This run uses the IHP SG13G2 PDK with a modified .lib file. The gates' delay, capacitance and power values were changed, so the results differ from those of the original IHP SG13G2. The other PDK files (.lef, .gds, wire RC) are unchanged.

==> config.mk <==
export PLATFORM = ihp-sg13g2
export DESIGN_NAME = stream_mux_rr
export DESIGN_NICKNAME = d
export VERILOG_FILES = /design/src/rtl/stream_mux_pkg.sv /design/src/rtl/stream_mux_rr_arbiter.sv /design/src/rtl/stream_mux_rr.sv
export SDC_FILE = /design/constraint.sdc
export NUM_CORES = 1
export LEC_CHECK = 0
export ABC_CLOCK_PERIOD_IN_PS = 1200
export BUFFER_PORTS_ARGS = -buffer_cell sg13g2_buf_2
export CAP_MARGIN = 20
export CORE_AREA = 18 18 81 84
export CTS_CLUSTER_SIZE = 4
export DETAILED_ROUTE_END_ITERATION = 8
export DIE_AREA = 0 0 99 102
export LIB_FILES = /design/modified/sg13g2_stdcell_typ_1p20V_25C.lib
export SYNTH_ARGS = -nofsm -noshare
export SYNTH_HDL_FRONTEND = slang
export SYNTH_SLANG_ARGS = --single-unit
export TNS_END_PERCENT = 1
==> constraint.sdc <==
create_clock -name clk -period 1.2 [get_ports clk]
set_clock_uncertainty 0.1 [all_clocks]
set_input_delay 0.24 -clock clk [delete_from_list [all_inputs] [get_ports clk]]
set_output_delay 0.24 -clock clk [all_outputs]
set_load 0.02 [all_outputs]
==> src/rtl/stream_mux_pkg.sv <==
// Shared types and helpers for the stream multiplexer family.
// rr_pick is written against a fixed maximum width so future arbiters can share it.
package stream_mux_pkg;

  localparam int DATA_W    = 8;
  localparam int MAX_N     = 32;
  localparam int MAX_SEL_W = 5;

  typedef enum logic {ARB, LOCK} mux_state_e;

  typedef struct packed {
    logic                 found;
    logic [MAX_SEL_W-1:0] idx;
  } rr_pick_t;

  // First set bit of valid after ptr, wrapping at n (not at MAX_N).
  // ptr must be below n, so one subtraction is enough to wrap the candidate.
  function automatic rr_pick_t rr_pick(input logic [MAX_N-1:0]     valid,
                                       input logic [MAX_SEL_W-1:0] ptr,
                                       input int                   n);
    rr_pick_t res;
    int       cand;
    res = '0;
    for (int k = 1; k <= MAX_N; k++) begin
      if (k <= n) begin
        cand = int'(ptr) + k;
        if (cand >= n) cand = cand - n;
        if (!res.found && valid[cand[MAX_SEL_W-1:0]]) begin
          res.found = 1'b1;
          res.idx   = cand[MAX_SEL_W-1:0];
        end
      end
    end
    return res;
  endfunction

endpackage

==> src/rtl/stream_mux_rr_arbiter.sv <==
// Combinational round-robin arbiter: one-hot grant plus index of the winner.
module rr_arbiter
  import stream_mux_pkg::*;
#(
  parameter  int N_IN  = 2,
  localparam int SEL_W = $clog2(N_IN)
) (
  input  logic [N_IN-1:0]  req,
  input  logic [SEL_W-1:0] ptr,
  output logic [N_IN-1:0]  grant,
  output logic [SEL_W-1:0] idx,
  output logic             any
);

  rr_pick_t pick;

  always_comb begin
    pick  = rr_pick(MAX_N'(req), MAX_SEL_W'(ptr), N_IN);
    any   = pick.found;
    idx   = pick.idx[SEL_W-1:0];
    grant = '0;
    if (pick.found) grant[idx] = 1'b1;
  end

endmodule

==> src/rtl/stream_mux_rr.sv <==
// N-to-1 valid/ready stream mux with round-robin arbitration and a registered output.
// Define MUX_PKT_LOCK_EN to hold the grant on one input until its packet's last beat.
module stream_mux_rr
  import stream_mux_pkg::*;
#(
  parameter  int N_IN   = 2,
  parameter  int DATA_W = stream_mux_pkg::DATA_W,
  localparam int SEL_W  = $clog2(N_IN)
) (
  input  logic                   clk,
  input  logic                   rst,
  input  logic [N_IN-1:0]        in_valid,
  input  logic [N_IN*DATA_W-1:0] in_data,
  input  logic [N_IN-1:0]        in_last,
  output logic [N_IN-1:0]        in_ready,
  output logic                   out_valid,
  output logic [DATA_W-1:0]      out_data,
  output logic                   out_last,
  output logic [SEL_W-1:0]       out_src,
  input  logic                   out_ready
);

  logic             load_en;
  logic             xfer;
  logic [N_IN-1:0]  req;
  logic [N_IN-1:0]  grant;
  logic [SEL_W-1:0] gidx;
  logic             any;
  logic [SEL_W-1:0] rr_ptr;

`ifdef MUX_PKT_LOCK_EN
  mux_state_e       state, state_nxt;
  logic [SEL_W-1:0] lock_src;

  // While locked only the owning input may compete, so the arbiter picks it or nobody.
  always_comb begin
    req = in_valid;
    if (state == LOCK) req = in_valid & (N_IN'(1) << lock_src);
  end

  always_ff @(posedge clk) begin
    if (rst) begin
      state    <= ARB;
      lock_src <= '0;
    end else begin
      state <= state_nxt;
      if (xfer && state == ARB && !in_last[gidx]) lock_src <= gidx;
    end
  end

  always_comb begin
    state_nxt = state;
    case (state)
      ARB:  if (xfer && !in_last[gidx]) state_nxt = LOCK;
      LOCK: if (xfer && in_last[gidx])  state_nxt = ARB;
      default: state_nxt = ARB;
    endcase
  end
`else
  assign req = in_valid;
`endif

  rr_arbiter #(.N_IN(N_IN)) u_arb (
    .req   (req),
    .ptr   (rr_ptr),
    .grant (grant),
    .idx   (gidx),
    .any   (any)
  );

  assign load_en  = !out_valid || out_ready;
  assign xfer     = !rst && load_en && any;
  assign in_ready = (!rst && load_en) ? grant : '0;

  // Pointer follows the last winner; in lock mode that is always lock_src.
  always_ff @(posedge clk) begin
    if (rst) begin
      out_valid <= 1'b0;
      out_data  <= '0;
      out_last  <= 1'b0;
      out_src   <= '0;
      rr_ptr    <= SEL_W'(N_IN - 1);
    end else if (xfer) begin
      out_valid <= 1'b1;
      out_data  <= in_data[gidx*DATA_W +: DATA_W];
      out_last  <= in_last[gidx];
      out_src   <= gidx;
      rr_ptr    <= gidx;
    end else if (out_ready) begin
      out_valid <= 1'b0;
    end
  end

endmodule

==> ihp-sg13g2_excerpts/config.mk <==
# Excerpt of ihp-sg13g2/config.mk
# The design's config.mk overrides what is set with ?=.
export DONT_USE_CELLS += \
sg13g2_lgcp_1 \
sg13g2_sighold \
sg13g2_slgcp_1 \
sg13g2_dfrbp_2
export MIN_ROUTING_LAYER    ?= Metal2
export MAX_ROUTING_LAYER    ?= Metal5
==> ihp-sg13g2_excerpts/tech.lef <==
# Excerpt of ihp-sg13g2/lef/sg13g2_tech.lef
LAYER Metal2
  TYPE ROUTING ;
  DIRECTION VERTICAL ;
  PITCH 0.48 ;
  WIDTH 0.20 ;
END Metal2
LAYER Metal3
  TYPE ROUTING ;
  DIRECTION HORIZONTAL ;
  PITCH 0.42 ;
  WIDTH 0.20 ;
END Metal3
LAYER Metal4
  TYPE ROUTING ;
  DIRECTION VERTICAL ;
  PITCH 0.48 ;
  WIDTH 0.20 ;
END Metal4
LAYER Metal5
  TYPE ROUTING ;
  DIRECTION HORIZONTAL ;
  PITCH 0.42 ;
  WIDTH 0.20 ;
END Metal5
# Excerpt of ihp-sg13g2/lef/sg13g2_stdcell.lef
SITE CoreSite
  CLASS CORE ;
  SIZE 0.48 BY 3.78 ;
END CoreSite
==> ihp-sg13g2_excerpts/setRC.tcl <==
# Excerpt of ihp-sg13g2/setRC.tcl
# kohm/um and pF/um, for estimates until the routed wires are extracted.
set_layer_rc -layer Metal2 -resistance 2.53519E-03 -capacitance 1.69121E-04
set_layer_rc -layer Metal3 -resistance 1.54329E-03 -capacitance 1.82832E-04
set_layer_rc -layer Metal4 -resistance 6.31424E-04 -capacitance 1.66454E-04
set_layer_rc -layer Metal5 -resistance 6.84051E-04 -capacitance 8.57431E-05
set_wire_rc -signal -resistance 2.07259E-03 -capacitance 1.73072E-04
set_wire_rc -clock -resistance 2.48603E-03 -capacitance 1.44812E-04
==> ihp-sg13g2_excerpts/modified/cells.lib <==
/* modified .lib (not the original values) */
/* Excerpt of the modified library that the flow read. Cells: for some kinds of gate, the type with
   the most total area after synthesis of the first run. It also covers part of the worst setup path
   after synthesis of the first run. Some of that path's arcs have their delay table, with only the
   index points near the path's slews and loads. Further tables are examples, with their first few
   index points only. Everything else is left out. */
/* /design/modified/sg13g2_stdcell_typ_1p20V_25C.lib (modified) */
library (sg13g2_stdcell_typ_1p20V_25C) {
  delay_model : table_lookup;
  capacitive_load_unit (1,pf);
  leakage_power_unit : "1pW";
  time_unit : "1ns";
  voltage_unit : "1V";
  nom_voltage : 1.2;
  power_lut_template (POWER_7x7ds1) {
    variable_1 : input_transition_time;
    variable_2 : total_output_net_capacitance;
  }
  lu_table_template (TIMING_DELAY_7x7ds1) {
    variable_1 : input_net_transition;
    variable_2 : total_output_net_capacitance;
  }
  power_lut_template (passive_POWER_7x1ds1) {
    variable_1 : input_transition_time;
  }
  cell (sg13g2_a21o_1) {
    area : 12.7008;
    cell_leakage_power : 302.345;
    pin (X) {
      direction : "output";
      function : "((A1*A2)+B1)";
      timing () {
        related_pin : "A1";
        timing_sense : positive_unate;
        timing_type : combinational;
        cell_rise (TIMING_DELAY_7x7ds1) {
          index_1 ("0.0186, 0.0966, 0.174");
          index_2 ("0.001, 0.0234, 0.039");
          values ( \
            "0.0734995, 0.137829, 0.17788", \
            "0.106145, 0.170588, 0.21062", \
            "0.129281, 0.194745, 0.234809" \
          );
        }
      }
    }
    pin (A1) {
      direction : "input";
      capacitance : 0.0026904;
    }
    pin (A2) {
      direction : "input";
      capacitance : 0.00277927;
    }
    pin (B1) {
      direction : "input";
      capacitance : 0.00260531;
    }
  }
  cell (sg13g2_buf_8) {
    area : 23.5872;
    cell_leakage_power : 1454.65;
    pin (X) {
      direction : "output";
      function : "A";
      timing () {
        related_pin : "A";
        timing_sense : positive_unate;
        timing_type : combinational;
        cell_rise (TIMING_DELAY_7x7ds1) {
          index_1 ("0.0966, 0.174, 0.3294");
          index_2 ("0.001, 0.1872");
          values ( \
            "0.0786899, 0.140864", \
            "0.0993518, 0.163175", \
            "0.129229, 0.196801" \
          );
        }
      }
    }
    pin (A) {
      direction : "input";
      capacitance : 0.0077092;
    }
  }
  cell (sg13g2_dfrbpq_1) {
    area : 48.9888;
    cell_leakage_power : 852.562;
    pin (Q) {
      direction : "output";
      function : "IQ";
      timing () {
        related_pin : "CLK";
        timing_sense : non_unate;
        timing_type : rising_edge;
        cell_rise (TIMING_DELAY_7x7ds1) {
          index_1 ("0.0186, 0.0966");
          index_2 ("0.001, 0.0234");
          values ( \
            "0.10004, 0.141796", \
            "0.124085, 0.166209" \
          );
        }
      }
    }
    pin (CLK) {
      direction : "input";
      capacitance : 0.0026312;
      internal_power () {
        rise_power (passive_POWER_7x1ds1) {
          index_1 ("0.0186, 0.0966, 0.174");
          values ( \
            "0.0128143, 0.0123662, 0.0123968" \
          );
        }
      }
    }
    pin (D) {
      direction : "input";
      capacitance : 0.00134864;
    }
    pin (RESET_B) {
      direction : "input";
      capacitance : 0.00483233;
    }
    ff (IQ,IQN) {
      clear : "RESET_B'";
      clocked_on : "CLK";
      next_state : "D";
    }
  }
  cell (sg13g2_inv_2) {
    area : 7.2576;
    cell_leakage_power : 275.844;
    pin (Y) {
      direction : "output";
      function : "!(A)";
      timing () {
        related_pin : "A";
        timing_sense : negative_unate;
        timing_type : combinational;
        cell_rise (TIMING_DELAY_7x7ds1) {
          index_1 ("0.0186, 0.0966, 0.174");
          index_2 ("0.001, 0.0468, 0.078");
          values ( \
            "0.0187759, 0.0885172, 0.133926", \
            "0.0353467, 0.133052, 0.180282", \
            "0.0433928, 0.16811, 0.221008" \
          );
        }
      }
    }
    pin (A) {
      direction : "input";
      capacitance : 0.00607212;
    }
  }
  cell (sg13g2_mux2_1) {
    area : 18.144;
    cell_leakage_power : 453.264;
    pin (X) {
      direction : "output";
      function : "(!S*A0)+(S*A1)";
      timing () {
        related_pin : "A0";
        timing_sense : positive_unate;
        timing_type : combinational;
        cell_rise (TIMING_DELAY_7x7ds1) {
          index_1 ("0.0186, 0.0966");
          index_2 ("0.001, 0.0234");
          values ( \
            "0.0606548, 0.114873", \
            "0.08792, 0.142394" \
          );
        }
      }
      internal_power () {
        related_pin : "S";
        rise_power (POWER_7x7ds1) {
          index_1 ("0.0186, 0.0966");
          index_2 ("0.001, 0.0234, 0.039");
          values ( \
            "0.0148859, 0.0155101, 0.0155552", \
            "0.0147361, 0.0153286, 0.0154244" \
          );
        }
      }
    }
    pin (A0) {
      direction : "input";
      capacitance : 0.00278055;
    }
    pin (A1) {
      direction : "input";
      capacitance : 0.00288461;
    }
    pin (S) {
      direction : "input";
      capacitance : 0.00505031;
    }
  }
  cell (sg13g2_nand2b_1) {
    area : 9.072;
    cell_leakage_power : 262.381;
    pin (Y) {
      direction : "output";
      function : "!(!A_N*B)";
      timing () {
        related_pin : "A_N";
        timing_sense : positive_unate;
        timing_type : combinational;
        cell_rise (TIMING_DELAY_7x7ds1) {
          index_1 ("0.0186, 0.0966");
          index_2 ("0.001, 0.0234");
          values ( \
            "0.0364629, 0.0822941", \
            "0.0598088, 0.106039" \
          );
        }
      }
    }
    pin (A_N) {
      direction : "input";
      capacitance : 0.00239913;
    }
    pin (B) {
      direction : "input";
      capacitance : 0.00323715;
    }
  }
  cell (sg13g2_nor2_2) {
    area : 10.8864;
    pin (Y) {
      direction : "output";
      function : "!(A+B)";
      timing () {
        related_pin : "A";
        timing_sense : negative_unate;
        timing_type : combinational;
        cell_fall (TIMING_DELAY_7x7ds1) {
          index_1 ("0.0186, 0.0966");
          index_2 ("0.001, 0.0234, 0.039");
          values ( \
            "0.0243541, 0.0523414, 0.0704425", \
            "0.0503566, 0.094725, 0.117101" \
          );
        }
      }
    }
    pin (A) {
      direction : "input";
      capacitance : 0.00638365;
    }
    pin (B) {
      direction : "input";
      capacitance : 0.00616475;
    }
  }
  cell (sg13g2_nor2b_1) {
    area : 9.072;
    cell_leakage_power : 195.387;
    pin (Y) {
      direction : "output";
      function : "!(A+!B_N)";
      internal_power () {
        related_pin : "B_N";
        rise_power (POWER_7x7ds1) {
          index_1 ("0.0186, 0.0966");
          index_2 ("0.001, 0.0234");
          values ( \
            "0.00528267, 0.00548517", \
            "0.00516204, 0.00542125" \
          );
        }
      }
    }
    pin (A) {
      direction : "input";
      capacitance : 0.00321583;
    }
    pin (B_N) {
      direction : "input";
      capacitance : 0.00249252;
    }
  }
  cell (sg13g2_nor2b_2) {
    area : 12.7008;
    pin (Y) {
      direction : "output";
      function : "!(A+!B_N)";
      timing () {
        related_pin : "B_N";
        timing_sense : positive_unate;
        timing_type : combinational;
        cell_rise (TIMING_DELAY_7x7ds1) {
          index_1 ("0.0186, 0.0966, 0.174");
          index_2 ("0.001, 0.0468");
          values ( \
            "0.080914, 0.220401", \
            "0.120082, 0.259691", \
            "0.146085, 0.286511" \
          );
        }
      }
    }
    pin (A) {
      direction : "input";
      capacitance : 0.00623882;
    }
    pin (B_N) {
      direction : "input";
      capacitance : 0.00294852;
    }
  }
  cell (sg13g2_nor3_2) {
    area : 16.3296;
    pin (Y) {
      direction : "output";
      function : "!(A+B+C)";
      timing () {
        related_pin : "B";
        timing_sense : negative_unate;
        timing_type : combinational;
        cell_rise (TIMING_DELAY_7x7ds1) {
          index_1 ("0.0186, 0.0966");
          index_2 ("0.001, 0.0468, 0.078");
          values ( \
            "0.0666384, 0.277477, 0.418844", \
            "0.0919209, 0.307443, 0.449368" \
          );
        }
      }
    }
    pin (A) {
      direction : "input";
      capacitance : 0.00633566;
    }
    pin (B) {
      direction : "input";
      capacitance : 0.00632698;
    }
    pin (C) {
      direction : "input";
      capacitance : 0.00612904;
    }
  }
  cell (sg13g2_tiehi) {
    area : 7.2576;
    cell_leakage_power : 68.518;
    pin (L_HI) {
      direction : "output";
      function : "1";
    }
  }
}
The following results are with the modified .lib, not the original.
### Word-level counts from Yosys, hierarchy flattened

Index checks and enable logic that the tools add are counted.

* magnitude comparators: 6
* reductions and logical operators: 9
* mux-type cells: 16
* $add $sub $neg: 4
* shifts and indexed selects: 1

Operator list (number)
* 32-bit by 3-bit >= comparator with 1-bit output, second input constant: 2
* 16-bit by 5-bit variable part select with 8-bit output: 1
* 5-bit by 6-bit less-than comparator with 1-bit output, second input constant: 2
* 6-bit two-way mux: 2
* 1-bit binary-select mux with 5-bit select: 2
* 5-bit two-way mux: 2
* 5-bit by 3-bit subtractor with 5-bit output, second input constant: 2
* 1-bit two-way mux: 7
* 1-bit logical AND: 4
* 2-bit two-way mux: 2
* 1-bit by 2-bit adder with 3-bit output, second input constant: 1
* 1-bit zero test: 3
* 1-bit by 1-bit adder with 2-bit output, second input constant: 1
* 1-bit by 2-bit less-than comparator with 1-bit output, second input constant: 1
* 2-bit nonzero test: 1
* 1-bit demux with 1-bit select: 1
* 1-bit >= comparator, second input constant: 1
* 1-bit logical OR: 1

* output and inout port bits: 13
* register bits: 12

### Longest topological paths before layout

Gate-level depths: netlist of the first run.

* depth in word-level cells: 15
* mapped depth: 5
* depth with buffers taken out: 4

### Modules after synthesis

From an unflattened synthesis of the first run, not the netlist that was laid out.

* cell total of the unflattened synthesis: 73
* area, all modules: 1375.3 µm²

By module, submodules not included
* stream_mux_rr: area an instance 1326.3 µm², cells each 67, times used 1
* rr_arbiter: area an instance 49.0 µm², cells each 6, times used 1

### Worst setup path before layout of the first run

No wires, ideal clock.

* path kind: input to output
* start point: in in_valid[0]
* end point: out in_ready[0]
* arrival: 621 ps
* setup slack: 239 ps
* buffers on the path: 1
* stages: 4
* required time: 860 ps
* cell sequence: nor2_2 nor3_2 buf_8 nor2b_2

* longest elaborated chain between the ends: 12
* elaborated cells on any way between the ends: 15

RTL lines
* from (decl): line stream_mux_rr.sv:12 `input logic [N_IN-1:0] in_valid,`
* 1-bit binary-select mux with 5-bit select: line stream_mux_pkg.sv:28 `if (!res.found && valid[cand[MAX_SEL_W-1:0]]) begin`
* 1-bit two-way mux (not written as such): line stream_mux_pkg.sv:28
* 6-bit two-way mux: line stream_mux_pkg.sv:28
* 1-bit zero test: line stream_mux_pkg.sv:28
* 1-bit logical AND: line stream_mux_pkg.sv:28
* 6-bit two-way mux (*): line stream_mux_pkg.sv:28
* 1-bit by 2-bit less-than comparator with 1-bit output (not written as such) or 1-bit >= comparator (tied branches): line stream_mux_rr_arbiter.sv:22 `if (pick.found) grant[idx] = 1'b1;`
* 1-bit logical AND (not written as such): line stream_mux_rr_arbiter.sv:22
* 1-bit two-way mux (not written as such): line stream_mux_rr_arbiter.sv:22
* 1-bit demux with 1-bit select: line stream_mux_rr_arbiter.sv:22
* 2-bit two-way mux (*): line stream_mux_rr_arbiter.sv:22
* 2-bit two-way mux (*): line stream_mux_rr.sv:73 `assign in_ready = (!rst && load_en) ? grant : '0;`
* to (decl): line stream_mux_rr.sv:15 `output logic [N_IN-1:0] in_ready,`

Every way passes the cells marked *; elsewhere a longest branch is shown, timed or not. The select of a mux whose other input is x is not followed.

### Final worst setup path of the first run

Same ends and word-level chain as after synthesis.

### Use of the excerpt's cells after synthesis of the first run

Cells by type
* dfrbpq_1: number 12, area 587.9 µm²
* mux2_1: number 18, area 326.6 µm²
* nor2b_1: number 10, area 90.7 µm²
* buf_8: number 2, area 47.2 µm²
* a21o_1: number 2, area 25.4 µm²
* nand2b_1: number 2, area 18.1 µm²
* nor3_2: number 1, area 16.3 µm²
* nor2b_2: number 1, area 12.7 µm²
* nor2_2: number 1, area 10.9 µm²
* inv_2: number 1, area 7.3 µm²
* tiehi: number 1, area 7.3 µm²
* other types (6): number 7, area 63.5 µm²
* total: number 58, area 1213.8 µm²

### Slew, load and delay along the worst setup path after synthesis of the first run

No wires, ideal clock.

* path kind: input to output
* input arrival: 0.2400 ns

Arcs
* nor2_2: timing arc A->Y, transitions rise->fall, input slew 0.0000 ns, load 0.0093 pF, arc delay 0.0271 ns, output arrival 0.2671 ns
* nor3_2: timing arc B->Y, transitions fall->rise, input slew 0.0223 ns, load 0.0103 pF, arc delay 0.1106 ns, output arrival 0.3777 ns
* buf_8: timing arc A->X, transitions rise->rise, input slew 0.1048 ns, load 0.0489 pF, arc delay 0.0969 ns, output arrival 0.4746 ns
* nor2b_2: timing arc B_N->Y, transitions rise->rise, input slew 0.0344 ns, load 0.0200 pF, arc delay 0.1467 ns, output arrival 0.6213 ns

* arrival: 0.6213 ns
* required time: 0.8600 ns
* setup slack: 0.2387 ns

The following results are with the modified .lib, not the original.
==> results of run 1 <==
[layer usage]
layer,share of wire,up-vias
Metal2,0.56,217
Metal3,0.44,2
Metal1,-,296
Metal4,0.0012,0
Metal5,0,-
[worst max path at each step]
stage	endpoint	slack (ps)	depth (start not counted)
CTS	in_ready[0]	180	5
global placement	out_data[5]$_SDFFE_PP0P_	150	6
detailed placement	out_data[4]$_SDFFE_PP0P_	130	6
global route	in_ready[0]	150	6
floorplan	in_ready[0]	240	4
finish	in_ready[0]	180	5
[critical path, stage by stage]
cell and delay [ps]:
buf_2 60, nor2_2 50, nor3_2 100, nor2b_2 130, buf_2 90
[layout by cell type, fill, tap and decap left out]
cell       n
nand2_1    1
mux2_1    18
buf_1      5
inv_2      1
nor2_2     1
buf_2     38
dfrbpq_1  12
nor2b_2    1
nor3_2     1
a21oi_1    2
nor2b_1   10
a21oi_2    1
a21o_1     2
nand2b_1   2
nor2_1     1
tiehi     12
nand3_1    1
[cell families after synthesis]
group	Yosys count
simple gates	18
compound gates	5
flops	12
mux	18
buf+inv	4
other cells	1
[where the power goes]
group	switching, mW	internal [mW]
clock	0.0728	0.0490
combinational	0.0783	0.127
sequential	0.0130	0.675
[final cells by class]
class	count	area, um2	share of cell area
Clock buffer	3	27.2	0.0168
Timing Repair Buffer	40	354	0.218
Inverter	1	7.26	0.00448
Sequential cell	12	588	0.363
Multi-Input combinational cell	41	557	0.344
Tie cell	12	87.1	0.0538
[state kept, by name (all words and copies together) (netlist names)]
name       count
out_valid      1
rr_ptr         1
out_src        1
out_last       1
out_data       8
[metrics by stage]
stage	hold slack (ps)	cells	power, mW
floorplan	125	69	0.840
global placement	105	106	0.901
detailed placement	101	106	0.903
CTS	111	109	1.02
global route	118	109	1.05
finish	108	109	1.02
==> results.sh, run 1 <==
export IMPL_run_status="complete, no violations"
export IMPL_ys_seq_area_frac=0.484
export IMPL_critPathArrivalTime_ps=680
export IMPL_r2r_start="out_valid$_SDFFE_PP0P_"
export IMPL_ys_flop_type="dfrbpq_1"
export IMPL_post_synth_top_count_cell="mux2_1"
export IMPL_fp_dieH_um=102
export IMPL_utilization=0.404
export IMPL_portBuffers=35
export IMPL_synth_warnings=1
export IMPL_cts_resized=0
export IMPL_hold_end="out_src$_SDFFE_PP0P_"
export IMPL_period_needed_ps=1020
export IMPL_drv_fanout=0
export IMPL_wl_metal3_mm=1.13
export IMPL_clk_insertion_delay_late_ps=130
export IMPL_cp_startpoint="in_valid[0]"
export IMPL_use_metal3=0.0598
export IMPL_irDropWorstVdd_mv=3.30
export IMPL_syn_to_final_growth_pct=33.5
export IMPL_first_global_vias=612
export IMPL_post_drt_via_cell_ratio=4.72
export IMPL_maxCapViolCount=0
export IMPL_clkTransAtPathRegs_ps=50
export IMPL_pin_count=36
export IMPL_ys_types=17
export IMPL_drc=0
export IMPL_synth_simple_area_share=0.142
export IMPL_overflow=0
export IMPL_dieWidth_um=99
export IMPL_crit_fanout=3
export IMPL_r2r_slack_ps=290
export IMPL_drt_wl_total_mm=2.59
export IMPL_metal2_length_mm=1.45
export IMPL_ys_ff_latch=12
export IMPL_hpwl_mm=2.19
export IMPL_diodes=0
export IMPL_required_ps=860
export IMPL_worst_setup_path_end_kind="primary output"
export IMPL_setup_tns_ps=0
export IMPL_syn_avg_cell_area_um2=20.9
export IMPL_synth_cells=58
export IMPL_clock_fmax_ghz=0.984
export IMPL_metal4WireLength_um=3
export IMPL_drtIter0Drc=18
export IMPL_synth_mux_area_frac=0.269
export IMPL_rows=17
export IMPL_p_per_area_nw_per_um2=627
export IMPL_grt_pass1_wl_mm=3.83
export IMPL_pre_cts_ws_ps=134
export IMPL_gr_usage_metal4=0
export IMPL_design_area_um2=1620
export IMPL_finalWeightedCongestion=0.509
export IMPL_clock_path_buffers=2
export IMPL_critical_path_class="primary input to primary output"
export IMPL_drtPass1Iterations=2
export IMPL_fp_dieArea_um2=10100
export IMPL_nWellTaps=0
export IMPL_nNetsFinal=134
export IMPL_synth_comb_area_leader="multiplexers"
export IMPL_syn_area_um2=1210
export IMPL_synth_compound_area_frac=0.0478
export IMPL_numCtsBuffers=3
export IMPL_cellLeakagePower_nw=199
export IMPL_worst_slew_pin_slew_ps=137
export IMPL_synth_common_cells="mux2_1 (18), dfrbpq_1 (12), nor2b_1 (10)"
export IMPL_hold_violations=0
export IMPL_vias=515
export IMPL_initial_utilization=0.303
export IMPL_setup_viol=0
export IMPL_setup_ws_ps=184
export IMPL_reg2regPathDepth=5
export IMPL_htree_levels=1
export IMPL_wl_per_cell_um=23.7
export IMPL_antenna_found_initial=0
export IMPL_grt_max_degree=9
export IMPL_worst_r2r_endpoint="out_data[7]$_SDFFE_PP0P_"
export IMPL_drive_gt1_frac=0.394
export IMPL_hold_start="out_src$_SDFFE_PP0P_"
export IMPL_yosysTopAreaCell="dfrbpq_1"
export IMPL_report_final_slew_viol_count=0
export IMPL_root_buffer="buf_2"
export IMPL_hp_class="register to register"
export IMPL_nFillCells=260
export IMPL_hold_buffers=0
export IMPL_cts_setup_buffers=0
export IMPL_synthTopCellsByArea="dfrbpq_1 (48%), mux2_1 (27%), nor2b_1 (7.5%)"
export IMPL_holdPathStages=2
export IMPL_busiest_layer="Metal2"
export IMPL_rsz0062_at_grt="false"
export IMPL_metal2_usage=0.0865
export IMPL_ant_nets=0
export IMPL_clock_sinks=12
export IMPL_start_kind="primary input"
export IMPL_slew_headroom=0.945
export IMPL_coreArea_um2=4010
export IMPL_post_dp_cell_area_um2=1590
export IMPL_grt_total_usage=0.0360
export IMPL_cts_tree="done"
export IMPL_fin_crit_sh=0.847
export IMPL_synthXorXnorAreaFrac=0
export IMPL_yosysTopAreaCellShare=0.484
Note: power is estimated with default switching activity, not from simulation.
==> inputs of run 2 (changes only) <==
--- a/config.mk
+++ b/config.mk
@@ -5,7 +5,8 @@
 export SDC_FILE = /design/constraint.sdc
 export NUM_CORES = 1
 export LEC_CHECK = 0
-export ABC_CLOCK_PERIOD_IN_PS = 1200
+export ABC_AREA = 1
+export ABC_CLOCK_PERIOD_IN_PS = 900
 export BUFFER_PORTS_ARGS = -buffer_cell sg13g2_buf_2
 export CAP_MARGIN = 20
 export CORE_AREA = 18 18 81 84
==> constraint.sdc (replaced) <==
create_clock -name clk -period 0.9 [get_ports clk]
set_clock_uncertainty 0.1 [all_clocks]
set_input_delay 0.18 -clock clk [delete_from_list [all_inputs] [get_ports clk]]
set_output_delay 0.18 -clock clk [all_outputs]
set_load 0.02 [all_outputs]
The following results are with the modified .lib, not the original.
==> run 2 against run 1 <==
  * Cell area rose by 3.9%
  * Sequential cell count did not move
  * Global-route usage rose by 0.23 points
  * Hold slack got worse by 11 ps
  * Power rose by 30%
  * Critical path depth did not move
  * First-iteration DRC count rose by 120%
  * Critical endpoint unchanged
  * Largest cell class unchanged
==> results.sh, run 2 <==
export IMPL_wl_per_cell_um=18.1
export IMPL_overflow=0
export IMPL_post_synth_top_count_cell="nand2_1"
export IMPL_ant_nets=0
export IMPL_run_status="complete, no violations"
export IMPL_initial_utilization=0.314
export IMPL_drtPass1Iterations=4
export IMPL_first_global_vias=676
export IMPL_cts_setup_buffers=0
export IMPL_utilization=0.420
export IMPL_portBuffers=35
export IMPL_critPathArrivalTime_ps=550
export IMPL_setup_viol=0
export IMPL_worst_setup_path_end_kind="primary output"
export IMPL_clkTransAtPathRegs_ps=60
export IMPL_crit_fanout=4
export IMPL_placed_cells=144
export IMPL_clock_sinks=12
export IMPL_syn_area_um2=1260
export IMPL_rsz0062_at_grt="false"
export IMPL_htree_levels=1
export IMPL_hold_start="out_data[0]$_SDFFE_PP0P_"
export IMPL_clock_path_buffers=2
export IMPL_r2r_start="out_valid$_SDFFE_PP0P_"
export IMPL_finalWeightedCongestion=0.521
export IMPL_vias=660
export IMPL_required_ps=620
export IMPL_max_stage_delay_ps=130
export IMPL_synthTopCellsByArea="dfrbpq_1 (47%), nand2_1 (23%), o21ai_1 (6.5%)"
export IMPL_drt_wl_total_mm=2.67
export IMPL_fin_crit_sh=0.918
export IMPL_ys_flop_type="dfrbpq_1"
export IMPL_instances_no_fill=147
export IMPL_numCtsBuffers=3
export IMPL_irDropWorstVdd_mv=5.84
export IMPL_diodes=0
export IMPL_crit_buf_inv=2
export IMPL_largest_register_ffs=8
export IMPL_cellLeakagePower_nw=192
export IMPL_post_drt_via_cell_ratio=4.49
export IMPL_report_final_slew_viol_count=0
export IMPL_yosysTopAreaCellShare=0.467
export IMPL_cpMaxStageDelayCell="dfrbpq_1"
export IMPL_final_common_cell="nand2_1"
export IMPL_grt_pass1_wl_mm=4.17
export IMPL_dieWidth_um=99
export IMPL_yosysTopAreaCell="dfrbpq_1"
export IMPL_nNetsFinal=172
export IMPL_hp_class="register to register"
export IMPL_synth_cells=95
export IMPL_syn_avg_cell_area_um2=13.3
export IMPL_drc=0
export IMPL_cts_tree="done"
export IMPL_r2r_slack_ps=210
export IMPL_drive_gt1_frac=0.320
export IMPL_ys_ff_latch=12
export IMPL_holdPathStages=2
export IMPL_nWellTaps=0
export IMPL_rows=17
export IMPL_hpwl_mm=2.27
export IMPL_clk_insertion_delay_late_ps=140
export IMPL_antenna_found_initial=0
export IMPL_drv_fanout=0
export IMPL_worstPathCellList="nand2_1 > nand2_2 > inv_1 > nor2_2 > buf_2"
export IMPL_ys_types=17
export IMPL_period_needed_ps=826
export IMPL_clock_fmax_ghz=1.21
export IMPL_nFillCells=277
export IMPL_syn_to_final_growth_pct=33.7
export IMPL_reg2regPathDepth=6
export IMPL_synth_warnings=1
export IMPL_pin_count=36
export IMPL_slew_headroom=0.938
export IMPL_crit_family="simple AND/OR/NAND/NOR gates"
export IMPL_ys_seq_area_frac=0.467
export IMPL_worst_slew_pin_slew_ps=156
export IMPL_hold_violations=0
export IMPL_mostFrequentLayoutCells="nand2_1 (40), buf_2 (38), dfrbpq_1 (12), tiehi (12), inv_1 (11)"
export IMPL_critical_path_class="register to primary output"
export IMPL_root_buffer="buf_2"
export IMPL_drtIter0Drc=39
export IMPL_grt_total_usage=0.0383
export IMPL_coreArea_um2=4010
export IMPL_maxCapViolCount=0
export IMPL_grt_max_degree=9
export IMPL_regMostFlops="out_data"
export IMPL_p_per_area_nw_per_um2=783
export IMPL_fp_dieH_um=102
export IMPL_setup_tns_ps=0
export IMPL_hold_end="out_data[0]$_SDFFE_PP0P_"
export IMPL_fp_dieArea_um2=10100
export IMPL_worst_r2r_endpoint="out_data[7]$_SDFFE_PP0P_"
export IMPL_start_kind="register"
export IMPL_synth_common_cells="nand2_1 (40), dfrbpq_1 (12), inv_1 (11), o21ai_1 (9), nand3_1 (6)"
==> run 2: cell type report <==
type	count	area (um2)	share of cell area
Clock buffer	3	27.2	0.0162
Inverter	14	88.9	0.0528
Multi-Input combinational cell	64	524	0.311
Sequential cell	12	588	0.349
Tie cell	12	87.1	0.0517
Timing Repair Buffer	42	368	0.219
==> run 2: cell families after synthesis <==
logic type,share of synthesized area
other cells,0.00576
compound gates,0.0749
simple gates,0.339
flops,0.467
buf+inv,0.114
==> run 2: stage by stage <==
step	area, um2	worst slack (ps)	total power [mW]	hold WS [ps]
5_1_grt	1680	9.31	1.37	102
6_report	1680	74.0	1.32	97.5
3_5_place_dp	1650	69.0	1.16	90.0
3_3_place_gp	1650	70.1	1.16	84.6
2_1_floorplan	1340	109	1.07	81.8
4_1_cts	1680	61.6	1.32	99.7
==> run 2: per-layer routing <==
metal | up-vias | wire [um] | track usage
Metal5 | - | 0 | 0
Metal4 | 0 | 0 | 0
Metal3 | 0 | 1300 | 0.0647
Metal2 | 270 | 1360 | 0.0907
Metal1 | 390 | - | -
==> run 2: worst max-delay path by stage <==
stage                                 startpoint                        to  slack (ps)  cells after the start
after global placement                       rst  out_data[7]$_SDFFE_PP0P_          70                      7
after detailed placement             in_valid[0]               in_ready[0]          70                      5
after floorplan                      in_valid[0]               in_ready[0]         110                      4
after global routing         rr_ptr$_SDFFE_PP1P_               in_ready[1]           9                      4
after CTS                 out_valid$_SDFFE_PP0P_               in_ready[0]          60                      4
final                        rr_ptr$_SDFFE_PP1P_               in_ready[0]          70                      5
==> run 2: what timing repair did <==
item / in CTS / in global routing
endpoints found under the setup margin: 0 / 1
resized for setup: 0 / 1
hold buffers: 0 / 0
==> run 2: power breakdown <==
part	switching (mW)	internal [mW]
registers	0.0171	0.900
clock network	0.105	0.0656
logic	0.132	0.0975
total	0.254	1.06
==> run 2: worst reg2reg max path, delay by kind of cell (launching register included) <==
family | cells | stage delay (ps)
and+or+nand+nor | 4 | 210
buffers and inverters | 1 | 150
DFF | 1 | 120
AOI/OAI and AO/OA | 1 | 30
==> inputs of run 3 (changes only) <==
--- a/config.mk
+++ b/config.mk
@@ -9,10 +9,10 @@
 export ABC_CLOCK_PERIOD_IN_PS = 900
 export BUFFER_PORTS_ARGS = -buffer_cell sg13g2_buf_2
 export CAP_MARGIN = 20
-export CORE_AREA = 18 18 81 84
+export CORE_AREA = 22 22 85 88
 export CTS_CLUSTER_SIZE = 4
 export DETAILED_ROUTE_END_ITERATION = 8
-export DIE_AREA = 0 0 99 102
+export DIE_AREA = 0 0 107 110
 export LIB_FILES = /design/modified/sg13g2_stdcell_typ_1p20V_25C.lib
 export SYNTH_ARGS = -nofsm -noshare
 export SYNTH_HDL_FRONTEND = slang
The following results are with the modified .lib, not the original.
==> run 3 against run 2 <==
  * Clock power is essentially flat
  * Via count rose by 2.3%
  * Die area up 17%
  * Cell area rose by 3.2%
  * Wire length grew 12%
  * Utilization is 1.0 points higher
  * Hold slack lost 1.3 ps
  * Combinational power increased by 8%
  * Setup slack got worse by 3.4 ps
  * Non-clock buffer count up 2
  * Global-route usage decreased by 0.063 points
  * Critical path type unchanged
  * Critical endpoint unchanged
  * Largest cell class unchanged
==> results.sh, run 3 (synthesis results as in run 2) <==
export IMPL_run_status="complete, no violations"
export IMPL_hold_start="out_data[2]$_SDFFE_PP0P_"
export IMPL_cp_startpoint="out_valid$_SDFFE_PP0P_"
export IMPL_initial_utilization=0.312
export IMPL_holdPathStages=2
export IMPL_metal4WireLength_um=13
export IMPL_hpwl_mm=2.54
export IMPL_slew_headroom=0.954
export IMPL_setup_ws_ps=70.6
export IMPL_fp_dieH_um=110
export IMPL_r2r_slack_ps=210
export IMPL_drive_gt1_frac=0.349
export IMPL_hold_end="out_data[2]$_SDFFE_PP0P_"
export IMPL_start_kind="register"
export IMPL_worst_slew_pin_slew_ps=116
export IMPL_rows=17
export IMPL_pin_count=36
export IMPL_coreArea_um2=4040
export IMPL_grt_max_degree=9
export IMPL_period_needed_ps=829
export IMPL_hold_buffers=0
export IMPL_cts_setup_buffers=0
export IMPL_clock_path_buffers=2
export IMPL_fin_crit_sh=0.922
export IMPL_setup_viol=0
export IMPL_regMostFlops="out_data"
export IMPL_overflow=0
export IMPL_wl_per_cell_um=20.0
export IMPL_routed_top_layer="Metal4"
export IMPL_first_global_vias=699
export IMPL_clock_sinks=12
export IMPL_irDropWorstVdd_mv=8.33
export IMPL_cts_tree="done"
export IMPL_grt_total_usage=0.0376
export IMPL_clkTransAtPathRegs_ps=60
export IMPL_hold_violations=0
export IMPL_ant_nets=0
export IMPL_nWellTaps=0
export IMPL_final_common_cell="nand2_1"
export IMPL_largest_register_ffs=8
export IMPL_rsz0062_at_grt="false"
export IMPL_crit_fanout=3
export IMPL_drtIter0Drc=48
export IMPL_hp_class="register to register"
export IMPL_required_ps=620
export IMPL_htree_levels=1
export IMPL_worst_setup_path_end_kind="primary output"
export IMPL_drc=0
export IMPL_wl_metal3_mm=1.03
export IMPL_post_drt_via_cell_ratio=4.53
export IMPL_r2r_start="rr_ptr$_SDFFE_PP1P_"
export IMPL_setup_tns_ps=0
export IMPL_numCtsBuffers=3
export IMPL_critPathArrivalTime_ps=550
export IMPL_diodes=0
export IMPL_mostFrequentLayoutCells="nand2_1 (40), buf_2 (39), dfrbpq_1 (12), tiehi (12), inv_1 (10)"
export IMPL_root_buffer="buf_2"
export IMPL_syn_to_final_growth_pct=38.0
export IMPL_maxCapViolCount=0
export IMPL_report_final_slew_viol_count=0
export IMPL_drt_wl_total_mm=2.98
export IMPL_drv_fanout=0
export IMPL_p_per_area_nw_per_um2=768
export IMPL_fp_dieArea_um2=11800
export IMPL_vias=675
export IMPL_portBuffers=35
export IMPL_nNetsFinal=174
export IMPL_metal2_length_mm=1.94
export IMPL_cellLeakagePower_nw=194
export IMPL_drtPass1Iterations=4
export IMPL_reg2regPathDepth=8
export IMPL_pre_cts_ws_ps=69.4
export IMPL_worst_r2r_endpoint="out_data[4]$_SDFFE_PP0P_"
export IMPL_clk_insertion_delay_late_ps=140
export IMPL_dieWidth_um=107
export IMPL_antenna_found_initial=0
export IMPL_critical_path_class="register to primary output"
export IMPL_grt_pass1_wl_mm=4.58
export IMPL_finalWeightedCongestion=0.471
export IMPL_clock_fmax_ghz=1.21
## run 3: cell types whose count changed in the layout (fill, tap and decap cells not counted)
cell	change
buf_1	-1
inv_2	+1
nor2_1	-1
inv_1	-1
buf_8	+2
nor2_2	+1
buf_2	+1
## run 3: power by group
group | total (mW) | internal (mW) | switching [mW]
Combinational | 0.248 | 0.110 | 0.137
Clock | 0.170 | 0.0655 | 0.104
Sequential | 0.917 | 0.900 | 0.0165
## run 3: cell type report
class                   count  area (um2)
fillers                   276        2300
flip-flops and latches     12         588
multi-input cells          64         528
repair buffers             44         417
inverters                  14        90.7
tie cells                  12        87.1
clock buffers               3        27.2
## run 3: worst max path at each step
| stage | end | slack (ps) | cells past startpoint |
|---|---|---|---|
| floorplan | in_ready[0] | 110 | 4 |
| global route | in_ready[0] | 2 | 5 |
| detailed placement | in_ready[1] | 70 | 5 |
| finish | in_ready[0] | 70 | 4 |
| CTS | in_ready[1] | 30 | 4 |
| global placement | in_ready[0] | 80 | 5 |
## run 3: routing by layer
layer	track usage	vias up
Metal5	0	-
Metal4	0	0
Metal3	0.0478	6
Metal2	0.110	277
Metal1	-	392
## run 3: timing repair
action | in CTS | in global routing
resized for setup | 0 | 4
endpoints found under the setup margin | 0 | 2
hold endpoints to repair | 0 | 0
## run 3: critical path, stage by stage (launching register included)
cell and delay, ps:
dfrbpq_1 120, nand2_2 30, nand3b_1 90, nor2_2 90, buf_8 70
## run 3: through the flow
step           cell area [um2]  instances  hold WS (ps)   util  power, mW
6_report                  1740        149          96.2  0.430       1.33
5_1_grt                   1740        149           108  0.430       1.39
4_1_cts                   1710        149          98.0  0.424       1.34
3_5_place_dp              1690        146          87.0  0.418       1.17
3_3_place_gp              1690        146          84.0  0.418       1.17
2_1_floorplan             1340        106          81.8      -       1.07
